===== config.mk =====
export PLATFORM = ihp-sg13g2
export DESIGN_NAME = game_state_ctrl
export DESIGN_NICKNAME = d
export VERILOG_FILES = /design/src/rtl/game_pkg.sv /design/src/rtl/frame_tick_gen.sv /design/src/rtl/game_state_ctrl.sv
export SDC_FILE = /design/constraint.sdc
export NUM_CORES = 1
export LEC_CHECK = 0
export BUFFER_PORTS_ARGS = -buffer_cell sg13g2_buf_4
export CAP_MARGIN = 0
export CORE_MARGIN = 20
export CORE_UTILIZATION = 40
export CTS_CLUSTER_DIAMETER = 40
export DETAILED_ROUTE_END_ITERATION = 8
export GPL_TIMING_DRIVEN = 0
export PLACE_DENSITY = 0.55
export SLEW_MARGIN = 20
export SYNTH_ARGS = -nofsm -noshare
export SYNTH_HDL_FRONTEND = slang
export SYNTH_SLANG_ARGS = --single-unit
export TNS_END_PERCENT = 30

===== constraint.sdc =====
create_clock -name clk -period 2.5 [get_ports clk]
set_input_delay 0.125 -clock clk [delete_from_list [all_inputs] [get_ports clk]]
set_output_delay 0.125 -clock clk [all_outputs]
set_load 0.05 [all_outputs]

===== src/rtl/game_pkg.sv =====
// Shared game-flow types and default frame timing for the game logic and draw_* stages.
// Latency: n/a (types and constants only).
// Backpressure: n/a.
package game_pkg;

    // State encoding seen by every draw_* overlay; compare against these names, not literals.
    typedef enum logic [2:0] {
        ST_MENU      = 3'b000,
        ST_COUNTDOWN = 3'b001,
        ST_PLAY      = 3'b010,
        ST_PAUSE     = 3'b011,
        ST_OVER      = 3'b100
    } game_state_t;

    // Default frame timings at 60 Hz.
    localparam int DEF_COUNTDOWN_FRAMES = 180;
    localparam int DEF_OVER_MIN_FRAMES  = 60;
    localparam int DEF_OVER_MAX_FRAMES  = 600;
    localparam int DEF_BLINK_FRAMES     = 30;
    localparam int DEF_CNT_W            = 10;

endpackage


===== src/rtl/frame_tick_gen.sv =====
// Turns the vsync level into a one-cycle frame tick on its rising edge.
// Latency: tick is registered, high for one clk starting one clk after vsync is sampled high.
// Backpressure: none; every rising edge produces exactly one tick.
//
// Ports:
//   clk   - pixel clock
//   rst   - synchronous active-low reset, clears the edge history
//   vsync - vsync level from the VGA timing stage
//   tick  - one-cycle frame strobe
module frame_tick_gen (
    input  logic clk,
    input  logic rst,
    input  logic vsync,
    output logic tick
);

    logic vsync_d;

    always_ff @(posedge clk) begin
        if (!rst) begin
            vsync_d <= 1'b0;
            tick    <= 1'b0;
        end else begin
            vsync_d <= vsync;
            tick    <= vsync & ~vsync_d;
        end
    end

endmodule


===== src/rtl/game_state_ctrl.sv =====
// Central game-flow FSM: menu, countdown, play, pause, game-over, all timed in frames.
// Latency: inputs act on the next clk edge; all outputs registered (new state visible one clk later).
// Backpressure: none; button events are edge-detected and an event not consumed by a state is dropped.
//
// Ports:
//   clk, rst             - pixel clock, synchronous active-low reset
//   vsync                - frame timing, rising edge = frame tick
//   btn_start, btn_pause - debounced button levels (rising edge = one event)
//   player_dead          - level, high while no lives remain
//   game_state           - current game_state_t code
//   frame_cnt            - frames spent in the current state, saturating
//   over_blink           - blink phase while in OVER, 0 elsewhere
//   game_reset           - one-cycle pulse on the first COUNTDOWN cycle
module game_state_ctrl
    import game_pkg::*;
#(
    parameter int COUNTDOWN_FRAMES = DEF_COUNTDOWN_FRAMES,
    parameter int OVER_MIN_FRAMES  = DEF_OVER_MIN_FRAMES,
    parameter int OVER_MAX_FRAMES  = DEF_OVER_MAX_FRAMES,
    parameter int BLINK_FRAMES     = DEF_BLINK_FRAMES,
    parameter int CNT_W            = DEF_CNT_W
) (
    input  logic             clk,
    input  logic             rst,
    input  logic             vsync,
    input  logic             btn_start,
    input  logic             btn_pause,
    input  logic             player_dead,
    output logic [2:0]       game_state,
    output logic [CNT_W-1:0] frame_cnt,
    output logic             over_blink,
    output logic             game_reset
);

    localparam int CNT_LIMIT = (1 << CNT_W) - 1;

    // Timing parameters must fit the frame counter, otherwise the equality compares never fire.
    if (COUNTDOWN_FRAMES < 1 || COUNTDOWN_FRAMES > CNT_LIMIT ||
        OVER_MIN_FRAMES  < 0 || OVER_MIN_FRAMES  > CNT_LIMIT ||
        OVER_MAX_FRAMES  < 1 || OVER_MAX_FRAMES  > CNT_LIMIT ||
        BLINK_FRAMES     < 1 || BLINK_FRAMES     > CNT_LIMIT) begin : g_bad_cfg
        $error("game_state_ctrl: frame parameter does not fit in CNT_W bits");
    end

    localparam logic [CNT_W-1:0] CNT_MAX    = {CNT_W{1'b1}};
    localparam logic [CNT_W-1:0] CNT_ONE    = CNT_W'(1);
    localparam logic [CNT_W-1:0] CD_LAST    = CNT_W'(COUNTDOWN_FRAMES - 1);
    localparam logic [CNT_W-1:0] OVER_MIN   = CNT_W'(OVER_MIN_FRAMES);
    localparam logic [CNT_W-1:0] OVER_LAST  = CNT_W'(OVER_MAX_FRAMES - 1);
    localparam logic [CNT_W-1:0] BLINK_LAST = CNT_W'(BLINK_FRAMES - 1);

    game_state_t      state_q, state_d;
    logic [CNT_W-1:0] frame_cnt_q, frame_cnt_d;
    logic [CNT_W-1:0] blink_cnt_q, blink_cnt_d;
    logic             over_blink_q, over_blink_d;
    logic             game_reset_q, game_reset_d;
    logic             btn_start_d, btn_pause_d;
    logic             tick;
    logic             start_ev, pause_ev;

    frame_tick_gen u_frame_tick (
        .clk   (clk),
        .rst   (rst),
        .vsync (vsync),
        .tick  (tick)
    );

    assign start_ev = btn_start & ~btn_start_d;
    assign pause_ev = btn_pause & ~btn_pause_d;

    // Next-state logic.
    always_comb begin
        state_d = state_q;
        case (state_q)
            ST_MENU: begin
                if (start_ev) state_d = ST_COUNTDOWN;
            end
            ST_COUNTDOWN: begin
                if (tick && frame_cnt_q == CD_LAST) state_d = ST_PLAY;
            end
            ST_PLAY: begin
                // Death wins over a pause pressed in the same cycle.
                if (player_dead)   state_d = ST_OVER;
                else if (pause_ev) state_d = ST_PAUSE;
            end
            ST_PAUSE: begin
                // player_dead is intentionally not looked at here; PLAY picks it up next cycle.
                if (pause_ev || start_ev) state_d = ST_PLAY;
            end
            ST_OVER: begin
                // An early start press is simply dropped, never remembered.
                if (start_ev && frame_cnt_q >= OVER_MIN)    state_d = ST_COUNTDOWN;
                else if (tick && frame_cnt_q == OVER_LAST) state_d = ST_MENU;
            end
            default: state_d = ST_MENU;
        endcase
    end

    // Frame counter, blink phase and reset strobe, all derived from the transition just decided.
    always_comb begin
        frame_cnt_d  = frame_cnt_q;
        blink_cnt_d  = blink_cnt_q;
        over_blink_d = over_blink_q;
        game_reset_d = (state_d == ST_COUNTDOWN) && (state_q != ST_COUNTDOWN);

        // A state change clears the count even if a tick lands in the same cycle.
        if (state_d != state_q) begin
            frame_cnt_d = '0;
        end else if (tick && frame_cnt_q != CNT_MAX) begin
            frame_cnt_d = frame_cnt_q + CNT_ONE;
        end

        // blink_cnt tracks frame_cnt modulo BLINK_FRAMES, so no divider is needed.
        if (state_d != ST_OVER || state_q != ST_OVER) begin
            blink_cnt_d  = '0;
            over_blink_d = 1'b0;
        end else if (tick) begin
            if (blink_cnt_q == BLINK_LAST) begin
                blink_cnt_d  = '0;
                over_blink_d = ~over_blink_q;
            end else begin
                blink_cnt_d = blink_cnt_q + CNT_ONE;
            end
        end
    end

    always_ff @(posedge clk) begin
        if (!rst) begin
            state_q      <= ST_MENU;
            frame_cnt_q  <= '0;
            blink_cnt_q  <= '0;
            over_blink_q <= 1'b0;
            game_reset_q <= 1'b0;
            btn_start_d  <= 1'b0;
            btn_pause_d  <= 1'b0;
        end else begin
            state_q      <= state_d;
            frame_cnt_q  <= frame_cnt_d;
            blink_cnt_q  <= blink_cnt_d;
            over_blink_q <= over_blink_d;
            game_reset_q <= game_reset_d;
            btn_start_d  <= btn_start;
            btn_pause_d  <= btn_pause;
        end
    end

    assign game_state = state_q;
    assign frame_cnt  = frame_cnt_q;
    assign over_blink = over_blink_q;
    assign game_reset = game_reset_q;

endmodule


# Word-level counts from Yosys, hierarchy flattened
# Cells that the tools add are included.
[classes]
add_sub_neg = 2
n_mul = 0
order_cmp = 1
div_mod_pow = 0
reduce_logical = 11
shift = 0
n_eq_ne = 13
n_bitwise = 8
muxes = 9
[op_table]
columns = ["cell", "n"]
rows = [
  ["2-to-1 mux 3 bit", 7],
  ["adder 10 x 1 -> 10 bit, second input constant", 2],
  ["case mux 3 bit (5 select lines)", 1],
  ["equality test 10 bit, second input constant", 1],
  ["equality test 10 x 5 -> 1 bit, second input constant", 1],
  ["equality test 10 x 8 -> 1 bit, second input constant", 1],
  ["greater-or-equal comparator 10 x 6 -> 1 bit, second input constant", 1],
  ["2-to-1 mux 10 bit", 1],
  ["inequality test 10 bit, second input constant", 1],
  ["equality test 3 x 1 -> 1 bit, second input constant", 2],
  ["equality test 3 x 2 -> 1 bit, second input constant", 2],
  ["inequality test 3 bit, second input constant", 2],
  ["logical AND 1 bit", 5],
  ["inverter 1 bit", 5],
  ["OR reduction 2 bit", 2],
  ["bitwise AND 1 bit", 3],
  ["equality test 3 bit, second input constant", 1],
  ["zero test 3 bit", 1],
  ["inequality test 3 x 1 -> 1 bit, second input constant", 1],
  ["inequality test 3 bit", 1],
  ["logical OR 1 bit", 2],
  ["AND reduction 2 bit", 1],
]
[word_totals]
mem_count = 0
ramBits = 0
latch_bits = 0
out_inout_bits = 15
rom_bits = 0
in_bits = 6
register_bits = 29

# Longest topological paths before layout
# Gate-level depths: netlist of the first run.
[logic_depth]
depth_word = 8
mapped_depth = 6
mapped_depth_nobuf = 5

# By module
# Synthesis of the first run repeated with hierarchy kept, for this count alone.
[hier_totals]
cells_unflattened = 173
hier_area_um2 = 2864.9
[modules_own_cells]
columns = ["module", "seq_area_each_um2", "area_per_inst_um2", "n_inst", "cells_per_inst"]
rows = [
  ["game_state_ctrl", 1322.7, 2736.1, 1, 168],
  ["frame_tick_gen", 98.0, 128.8, 1, 5],
]

# Worst setup path after synthesis of the first run
# No wires, ideal clock.
[synth_path]
path_type = "reg-to-reg"
startpoint = "register frame_cnt_q[3], in the netlist frame_cnt[3]"
endpoint = "register frame_cnt_q[8], in the netlist frame_cnt[8]"
path_slack_ps = 1197
synth_period_minus_slack_ps = 1303
t_arrival_ps = 1183
setup_time_ps = 120
required_ps = 2380
stages_incl_launch_ff = 6
cell_sequence = "dfrbpq_1 > nand4_1 > nor2_2 > and3_1 > or2_1 > and4_1"
[synth_between]
elab_chain_cells = 7
[synth_rtl]
columns = ["element", "line", "text"]
rows = [
  ["start, declared", "game_state_ctrl.sv:53", "logic [CNT_W-1:0] frame_cnt_q, frame_cnt_d;"],
  ["start signal, assigned", "game_state_ctrl.sv:138", "frame_cnt_q <= frame_cnt_d;"],
  ["parallel branches: the longest is 7 deep, another holds greater-or-equal comparator 10 x 6 -> 1 bit", "-", ""],
]
# Parallel ways; which one is timed is not known.
# A chain may end at the register's enable or synchronous reset.

# Worst setup path in the final report of the first run
[layout_path]
startpoint = "register frame_cnt_q[8], in the netlist frame_cnt[8]"
endpoint = "register blink_cnt_q[2]"
[layout_between]
elab_chain_cells = 8
[layout_rtl]
columns = ["element", "line", "text"]
rows = [
  ["parallel branches: the longest is 4 deep, another holds greater-or-equal comparator 10 x 6 -> 1 bit", "-", ""],
  ["case mux 3 bit (5 select lines) *", "game_state_ctrl.sv:74", "case (state_q)"],
  ["inequality test 3 bit *", "game_state_ctrl.sv:114", "if (state_d != ST_OVER || state_q != ST_OVER) begin"],
  ["logical OR 1 bit *", "game_state_ctrl.sv:114", ""],
  ["OR reduction 2 bit (no line) *", "-", ""],
  ["end signal, assigned", "game_state_ctrl.sv:139", "blink_cnt_q <= blink_cnt_d;"],
  ["end, declared", "game_state_ctrl.sv:54", "logic [CNT_W-1:0] blink_cnt_q, blink_cnt_d;"],
]
# Every way passes the cells marked *.

==> results of run 1 <==
worst register-to-register path: stages, from the launching register on:
cell and delay (ps):
sg13g2_dfrbpq_1 200, sg13g2_buf_8 90, sg13g2_buf_1 140, sg13g2_nor4_2 180
sg13g2_nand2_1 90, sg13g2_a221oi_1 300, sg13g2_nand3_1 290, sg13g2_nor2_1 100
through the flow:
step	setup WS [ps]	cell area [um2]
after floorplan	1200	3090
after global placement	1140	3380
after detailed placement	975	3430
after CTS	954	3580
after global routing	850	3580
final	979	3580
final cells by class:
cell class | instances | area, um2 | share of cell area, %
Sequential cell | 29 | 1420 | 39.7
Multi-Input combinational cell | 133 | 1380 | 38.6
Timing Repair Buffer | 27 | 341 | 9.53
Tie cell | 29 | 210 | 5.88
Clock buffer | 9 | 131 | 3.65
Buffer | 4 | 49.0 | 1.37
Inverter | 5 | 27.2 | 0.761
Clock inverter | 3 | 16.3 | 0.456
cells by family after synthesis:
kind of cell / share of synthesized area, %
simple gates: 33.4
flops: 49.2
compound gates: 6.66
xor+xnor: 6.54
buf+inv: 2.64
mux: 1.26
other cells: 0.251
how the worst max path moves through the flow:
stage | end | slack [ps] | from | cells after the start
detailed placement | blink_cnt_q[2] | 970 | frame_cnt[8] | 7
global route | blink_cnt_q[1] | 850 | frame_cnt[8] | 7
floorplan | frame_cnt[8] | 1200 | frame_cnt[3] | 5
finish | blink_cnt_q[2] | 980 | frame_cnt[8] | 7
global placement | blink_cnt_q[4] | 1140 | frame_cnt[6] | 5
CTS | blink_cnt_q[2] | 950 | frame_cnt[8] | 7
sequential cells by signal, indices dropped and copies added (netlist names):
signal and cells:
over_blink 1, game_reset 1, blink_cnt_q 10, btn_pause_d 1
u_frame_tick.vsync_d 1, u_frame_tick.tick 1, frame_cnt 10, btn_start_d 1
game_state 3
cell usage in the layout, fill, tap and decap left out, drive strengths merged:
| cell | synthesis | layout |
|---|---|---|
| buf | 4 | 40 |
| dfrbpq | 29 | 29 |
| tiehi | 1 | 29 |
| nor2 | 22 | 22 |
| nand2 | 13 | 13 |
| and3 | 10 | 10 |
| xnor2 | 9 | 9 |
| inv | 5 | 8 |
| and2 | 7 | 7 |
| nand4 | 7 | 7 |
| a21oi | 7 | 7 |
| nor2b | 6 | 6 |
| nand2b | 6 | 6 |
| nor3 | 6 | 6 |
| nand3 | 5 | 5 |
| nor4 | 5 | 5 |
| o21ai | 4 | 4 |
| or2 | 4 | 4 |
| xor2 | 4 | 4 |
| and4 | 4 | 4 |
| a221oi | 3 | 3 |
| a21o | 3 | 3 |
| nand3b | 3 | 3 |
| mux2 | 2 | 2 |
| or3 | 2 | 2 |
| a22oi | 1 | 1 |
metal layers:
layer | global-route usage, % | vias to the layer above
Metal1 | - | 725
Metal2 | 13.7 | 590
Metal3 | 6.33 | 18
Metal4 | 0 | 0
Metal5 | 0 | -
power by group through the flow:
stage	Combinational, mW	Sequential [mW]	Clock, mW
global placement	0.0366	0.645	0
floorplan	0.0187	0.649	0
global route	0.0449	0.636	0.287
CTS	0.0399	0.637	0.265
finish	0.0405	0.637	0.255
detailed placement	0.0397	0.644	0
==> qor.log, run 1 <==
qor: global_routing.grt_pass1_wl 8200 um
qor: timing.max_freq 657 MHz
qor: clock_network.worstSkewPairLatency 220 ps
qor: routing.route.metal3.wl 2030 um
qor: yosys.yosysWarnings 1
qor: setup_path.cp_endpoint_kind flop
qor: yosys.gate_count_post_synth 172
qor: clock_network.tritoncts done
qor: pwr.power_frac_seq 68.3%
qor: die.initial_core_util 43.0%
qor: routing.detail_route.wirelength.metal2 2980 um
qor: timing.worst_pin_slew 319 ps
qor: yosys.count_of_cell_types_in_the_netlist 32
qor: setup_path.path_class flop to flop
qor: pwr.p_switching 148 uW
qor: yosys.ys_top_cells_by_area sg13g2_dfrbpq_1, sg13g2_nor2_1, sg13g2_xnor2_1
qor: pwr.sw_frac_of_total 15.9%
qor: die.die_w 125 um
qor: yosys.yosysTopAreaCellShare 49.2%
qor: layout.drive_gt1_share 15.5%
qor: die.io_pins 21
qor: yosys.ys.flop_type sg13g2_dfrbpq_1
qor: clock_network.resized_after_cts 0
qor: routing.ant_nets 0
qor: routing.drtPass1Iterations 4
qor: global_routing.pin_count_of_the_biggest_net_entering_global_routing 9
qor: clock_network.post_cts_setup_repair_bufs 0
qor: timing.hold_slack 58.4 ps
qor: timing.maxSlewHeadroom 87.3%
qor: setup_path.worst_r2r_startpoint frame_cnt[8]
qor: setup_path.setup.worst_path.start_class flop
qor: routing.topRoutingLayerUsed Metal4
qor: routing.drt_wl_total 5060 um
qor: die.rows 21
qor: setup_path.worstPathBufferInverterCount 2
qor: routing.post-route-drc-count 0
qor: job.max_cap_violations 0
qor: pwr.design_power_total 933 uW
qor: clock_network.path_clk_slew 40 ps
qor: layout.final_nets 244
qor: routing.metal4RoutedLength 57 um
qor: place.routabilityCongestion 0.469
qor: place.buffer_ports.inserted 20
qor: setup_path.ff2ff_setup_slack 980 ps
qor: yosys.synthesis.area 0.00289 mm2
qor: pwr.combinationalPowerShare 4.3%
qor: hold_path.hold-path-endpoint btn_start_d
qor: setup_path.critPathArrivalTime 1610 ps
qor: layout.antennaDiodeCount 0
qor: die.die_h 125 um
qor: setup_path.crit_path_max_incr_delay 300 ps
qor: global_routing.overflow_left_after_global_routing 0
qor: hold_path.timing.hold.worst_path_depth 2
qor: layout.layout.core_utilization 53.4%
qor: yosys.synth_area_leader_cell sg13g2_dfrbpq_1
qor: timing.finalSetupViolations 0
qor: pwr.pwr_density_cell 261 mW/mm2
qor: yosys.synth.ff_latch_count 29
qor: clock_network.number_of_buffers_added_to_fix_hold_violations_after_cts 0
qor: timing.setup_tns 0 ps
qor: hold_path.min_path_type primary input to flop
qor: timing.hold_violations 0
qor: timing.post-route-period-util 60.8%
qor: layout.final-instance-count-excl-fill 239
qor: routing.vias_per_cell 5.58
qor: timing.finalWorstPathRequiredPeriod 1520 ps
qor: place.hpwl 3960 um
qor: yosys.synth.avg_cell_area 16.8 um2
qor: global_routing.first_global_vias 1371
qor: timing.max_fanout_violation_count 0
qor: layout.area_growth 23.9%
qor: pwr.ir_drop 2.11 mV
qor: clock_network.cts_max_level 3
qor: timing.rsz0062_at_grt false
qor: hold_path.holdCritStartpoint btn_start
qor: clock_network.cts_sinks 29
qor: pwr.power_report.internal_total 784 uW
qor: timing.final-max-slew-violation-count 0
qor: clock_network.clock_path_buffers 2
qor: yosys.yosysSeqAreaShare 49.2%
qor: setup_path.cp_max_fo 8
qor: routing.routedWlPerCell 21.2 um
qor: status.status completed
qor: place.place_inst 227
qor: setup_path.critical_path_required 2590 ps
qor: yosys.synth_top_cells_by_count sg13g2_dfrbpq_1, sg13g2_nor2_1, sg13g2_nand2_1
qor: routing.vias 1333
qor: yosys.yosysMostFrequentCell sg13g2_dfrbpq_1
qor: pwr.leakage 206 nW
qor: timing.skew 4.20 ps
qor: global_routing.initial_antenna_violation_count 0
qor: routing.drtIter0Drc 68
qor: die.n_tap_cell 0
qor: pwr.power.clock.fraction 27.4%
qor: setup_path.path_cells buf_8 > buf_1 > nor4_2 > nand2_1 > a221oi_1 > nand3_1 > nor2_1
qor: setup_path.crit-reg2reg-capture blink_cnt_q[2]
qor: global_routing.groute.usage.overall 4.76%
qor: clock_network.cts_made_buffers 9
qor: clock_network.clock_tree.root_cell sg13g2_buf_4
qor: die.core_region_area 0.00671 mm2
qor: die.floorplan.die_area 0.0156 mm2
qor: setup_path.cpMaxStageDelayCell sg13g2_a221oi_1
qor: setup_path.cpLargestDelayFamily simple AND/OR/NAND/NOR gates
qor: setup_path.worst-r2r-cell-count 7
qor: layout.fillers 407
Power figures use the tool's default switching activity.
==> run 2, diff against run 1 <==
clock period = 1.5 ns   (was 2.5 ns; I/O delays follow)
==> qor.log, run 2 (synthesis results as in run 1) <==
qor: clock_network.cts_max_level 3 [unchanged]
qor: routing.drtPass1Iterations 4 [unchanged]
qor: timing.hold_slack 23.1 ps [was 58.4 ps]
qor: clock_network.tritoncts done [unchanged]
qor: pwr.combinationalPowerShare 4.6% [was 4.3%]
qor: global_routing.pin_count_of_the_biggest_net_entering_global_routing 9 [unchanged]
qor: job.max_cap_violations 0 [unchanged]
qor: layout.footprint_of_the_multi_input_gates 0.00138 mm2 [unchanged]
qor: timing.final-max-slew-violation-count 0 [unchanged]
qor: layout.antennaDiodeCount 0 [unchanged]
qor: clock_network.cts_sinks 29 [unchanged]
qor: timing.max_fanout_violation_count 0 [unchanged]
qor: setup_path.path_cells nand3_1 > or3_2 > nor4_1 > a221oi_1 > buf_2 > buf_1 > and4_1 [was buf_8 > buf_1 > nor4_2 > nand2_1 > a221oi_1 > nand3_1 > nor2_1]
qor: routing.ant_nets 0 [unchanged]
qor: die.rows 21 [unchanged]
qor: pwr.power_frac_seq 68.1% [was 68.3%]
qor: setup_path.critical_path_required 1610 ps [was 2590 ps]
qor: layout.drive_gt1_share 16.8% [was 15.5%]
qor: setup_path.setup.worst_path.start_class flop [unchanged]
qor: setup_path.path_class flop to flop [unchanged]
qor: pwr.leakage 203 nW [was 206 nW]
qor: routing.routedWlPerCell 20.9 um [was 21.2 um]
qor: setup_path.cp_endpoint_kind flop [unchanged]
qor: timing.finalSetupViolations 0 [unchanged]
qor: pwr.pwr_density_cell 428 mW/mm2 [was 261 mW/mm2]
qor: die.die_w 125 um [unchanged]
qor: layout.ff_latch_area 0.00142 mm2 [about the same]
qor: layout.layout.cells.most_common_list sg13g2_buf_4, sg13g2_tiehi, sg13g2_dfrbpq_1 [was sg13g2_dfrbpq_1, sg13g2_tiehi, sg13g2_buf_4]
qor: routing.metal4RoutedLength 55 um [was 57 um]
qor: setup_path.worst_r2r_startpoint frame_cnt[1] [was frame_cnt[8]]
qor: routing.route.metal3.wl 2030 um [unchanged]
qor: global_routing.overflow_left_after_global_routing 0 [unchanged]
qor: clock_network.cts_made_buffers 9 [unchanged]
qor: routing.detail_route.wirelength.metal2 3010 um [was 2980 um]
qor: setup_path.cpMaxStageDelayCell sg13g2_dfrbpq_1 [was sg13g2_a221oi_1]
qor: timing.post-route-period-util 93.0% [was 60.8%]
qor: place.hpwl 3960 um [unchanged]
qor: routing.drt_wl_total 5090 um [was 5060 um]
qor: setup_path.worstPathBufferInverterCount 2 [unchanged]
qor: pwr.power_report.internal_total 1.31 mW [was 784 uW]
qor: global_routing.first_global_vias 1371 [unchanged]
qor: layout.area_growth 26.3% [was 23.9%]
qor: setup_path.cp_max_fo 8 [unchanged]
qor: setup_path.critPathArrivalTime 1500 ps [was 1610 ps]
qor: global_routing.initial_antenna_violation_count 0 [unchanged]
qor: timing.worst_pin_slew 319 ps [about the same]
qor: die.n_tap_cell 0 [unchanged]
qor: die.die_h 125 um [unchanged]
qor: routing.vias 1339 [was 1333]
qor: hold_path.holdCritStartpoint rst [was btn_start]
qor: die.initial_core_util 43.0% [unchanged]
qor: pwr.p_switching 248 uW [was 148 uW]
qor: die.io_pins 21 [unchanged]
qor: die.floorplan.die_area 0.0156 mm2 [unchanged]
qor: die.core_region_area 0.00671 mm2 [unchanged]
qor: clock_network.path_clk_slew 40 ps [about the same]
qor: routing.post-route-drc-count 0 [unchanged]
qor: pwr.sw_frac_of_total 15.9% [about the same]
qor: pwr.design_power_total 1.56 mW [was 933 uW]
qor: timing.max_freq 717 MHz [was 657 MHz]
qor: place.buffer_ports.inserted 20 [unchanged]
qor: hold_path.min_path_type primary input to flop [unchanged]
qor: timing.skew 3.23 ps [was 4.20 ps]
qor: clock_network.worstSkewPairLatency 220 ps [about the same]
qor: status.status completed [unchanged]
qor: setup_path.crit_path_max_incr_delay 230 ps [was 300 ps]
qor: place.routabilityCongestion 0.469 [unchanged]
qor: clock_network.clock_path_buffers 2 [unchanged]
qor: layout.final_nets 249 [was 244]
qor: global_routing.groute.usage.overall 4.76% [unchanged]
qor: layout.fillers 407 [unchanged]
qor: setup_path.cpLargestDelayFamily simple AND/OR/NAND/NOR gates [unchanged]
qor: pwr.ir_drop 4.74 mV [was 2.11 mV]
qor: routing.vias_per_cell 5.49 [was 5.58]
qor: pwr.power.clock.fraction 27.3% [was 27.4%]
qor: layout.layout.cells.most_common sg13g2_buf_4
qor: timing.maxSlewHeadroom 87.3% [about the same]
qor: setup_path.setup.worst_path.start frame_cnt[1] [was frame_cnt[8]]
qor: timing.hold_violations 0 [unchanged]
qor: timing.rsz0062_at_grt false [unchanged]
qor: global_routing.grt_pass1_wl 8200 um [unchanged]
qor: timing.finalWorstPathRequiredPeriod 1400 ps [was 1520 ps]
qor: clock_network.clock_tree.root_cell sg13g2_buf_4 [unchanged]
qor: routing.drtIter0Drc 58 [was 68]
==> run 2: stage by stage <==
stage / TNS [ps] / setup WS, ps / std cells / utilization, % / area, um2
2_1_floorplan: 0 / 197 / 200 / - / 3090
3_3_place_gp: 0 / 144 / 220 / 50.4 / 3380
3_5_place_dp: -73.1 / -25.3 / 227 / 51.2 / 3430
4_1_cts: 0 / 51.5 / 240 / 53.6 / 3590
5_1_grt: 0 / 1.63 / 244 / 54.4 / 3650
6_report: 0 / 105 / 244 / 54.4 / 3650
==> run 2: per-layer routing <==
| metal | GRT usage, % | vias up | part of all wire, % |
|---|---|---|---|
| Metal5 | 0 | - | 0 |
| Metal4 | 0 | 0 | 1.1 |
| Metal3 | 6.33 | 17 | 40 |
| Metal2 | 13.7 | 587 | 59 |
| Metal1 | - | 735 | - |
==> run 2: final timing paths <==
path | endpoint | slack (ps) | cells after the start
worst min register to register | u_frame_tick.tick | 260 | 1
worst max register to register | frame_cnt[0] | 100 | 7
worst max-delay path | frame_cnt[0] | 100 | 7
worst min-delay path | btn_start_d | 20 | 2
==> run 2: power by group through the flow <==
stage	clock network, mW	registers, mW	logic [mW]
6_report	0.426	1.06	0.0715
3_5_place_dp	0	1.07	0.0662
2_1_floorplan	0	1.08	0.0311
3_3_place_gp	0	1.07	0.0609
5_1_grt	0.478	1.06	0.0786
4_1_cts	0.442	1.06	0.0665
==> run 2: timing repair <==
item | 4_1_cts | 5_1_grt
endpoints found under the setup margin | 4 | 19
hold endpoints to repair | 0 | 2
pin swaps | 1 | 2
gates resized for setup | 0 | 2
setup buffers | 1 | 2
hold buffers | 0 | 2
==> run 2: cell type report <==
type,count,area share (%)
plain buffers,4,1.34
clock buffers,9,3.58
clock inverters,3,0.448
inverters,5,0.747
multi-input cells,133,37.9
flip-flops and latches,29,39.0
tie cells,29,5.77
repair buffers,32,11.1
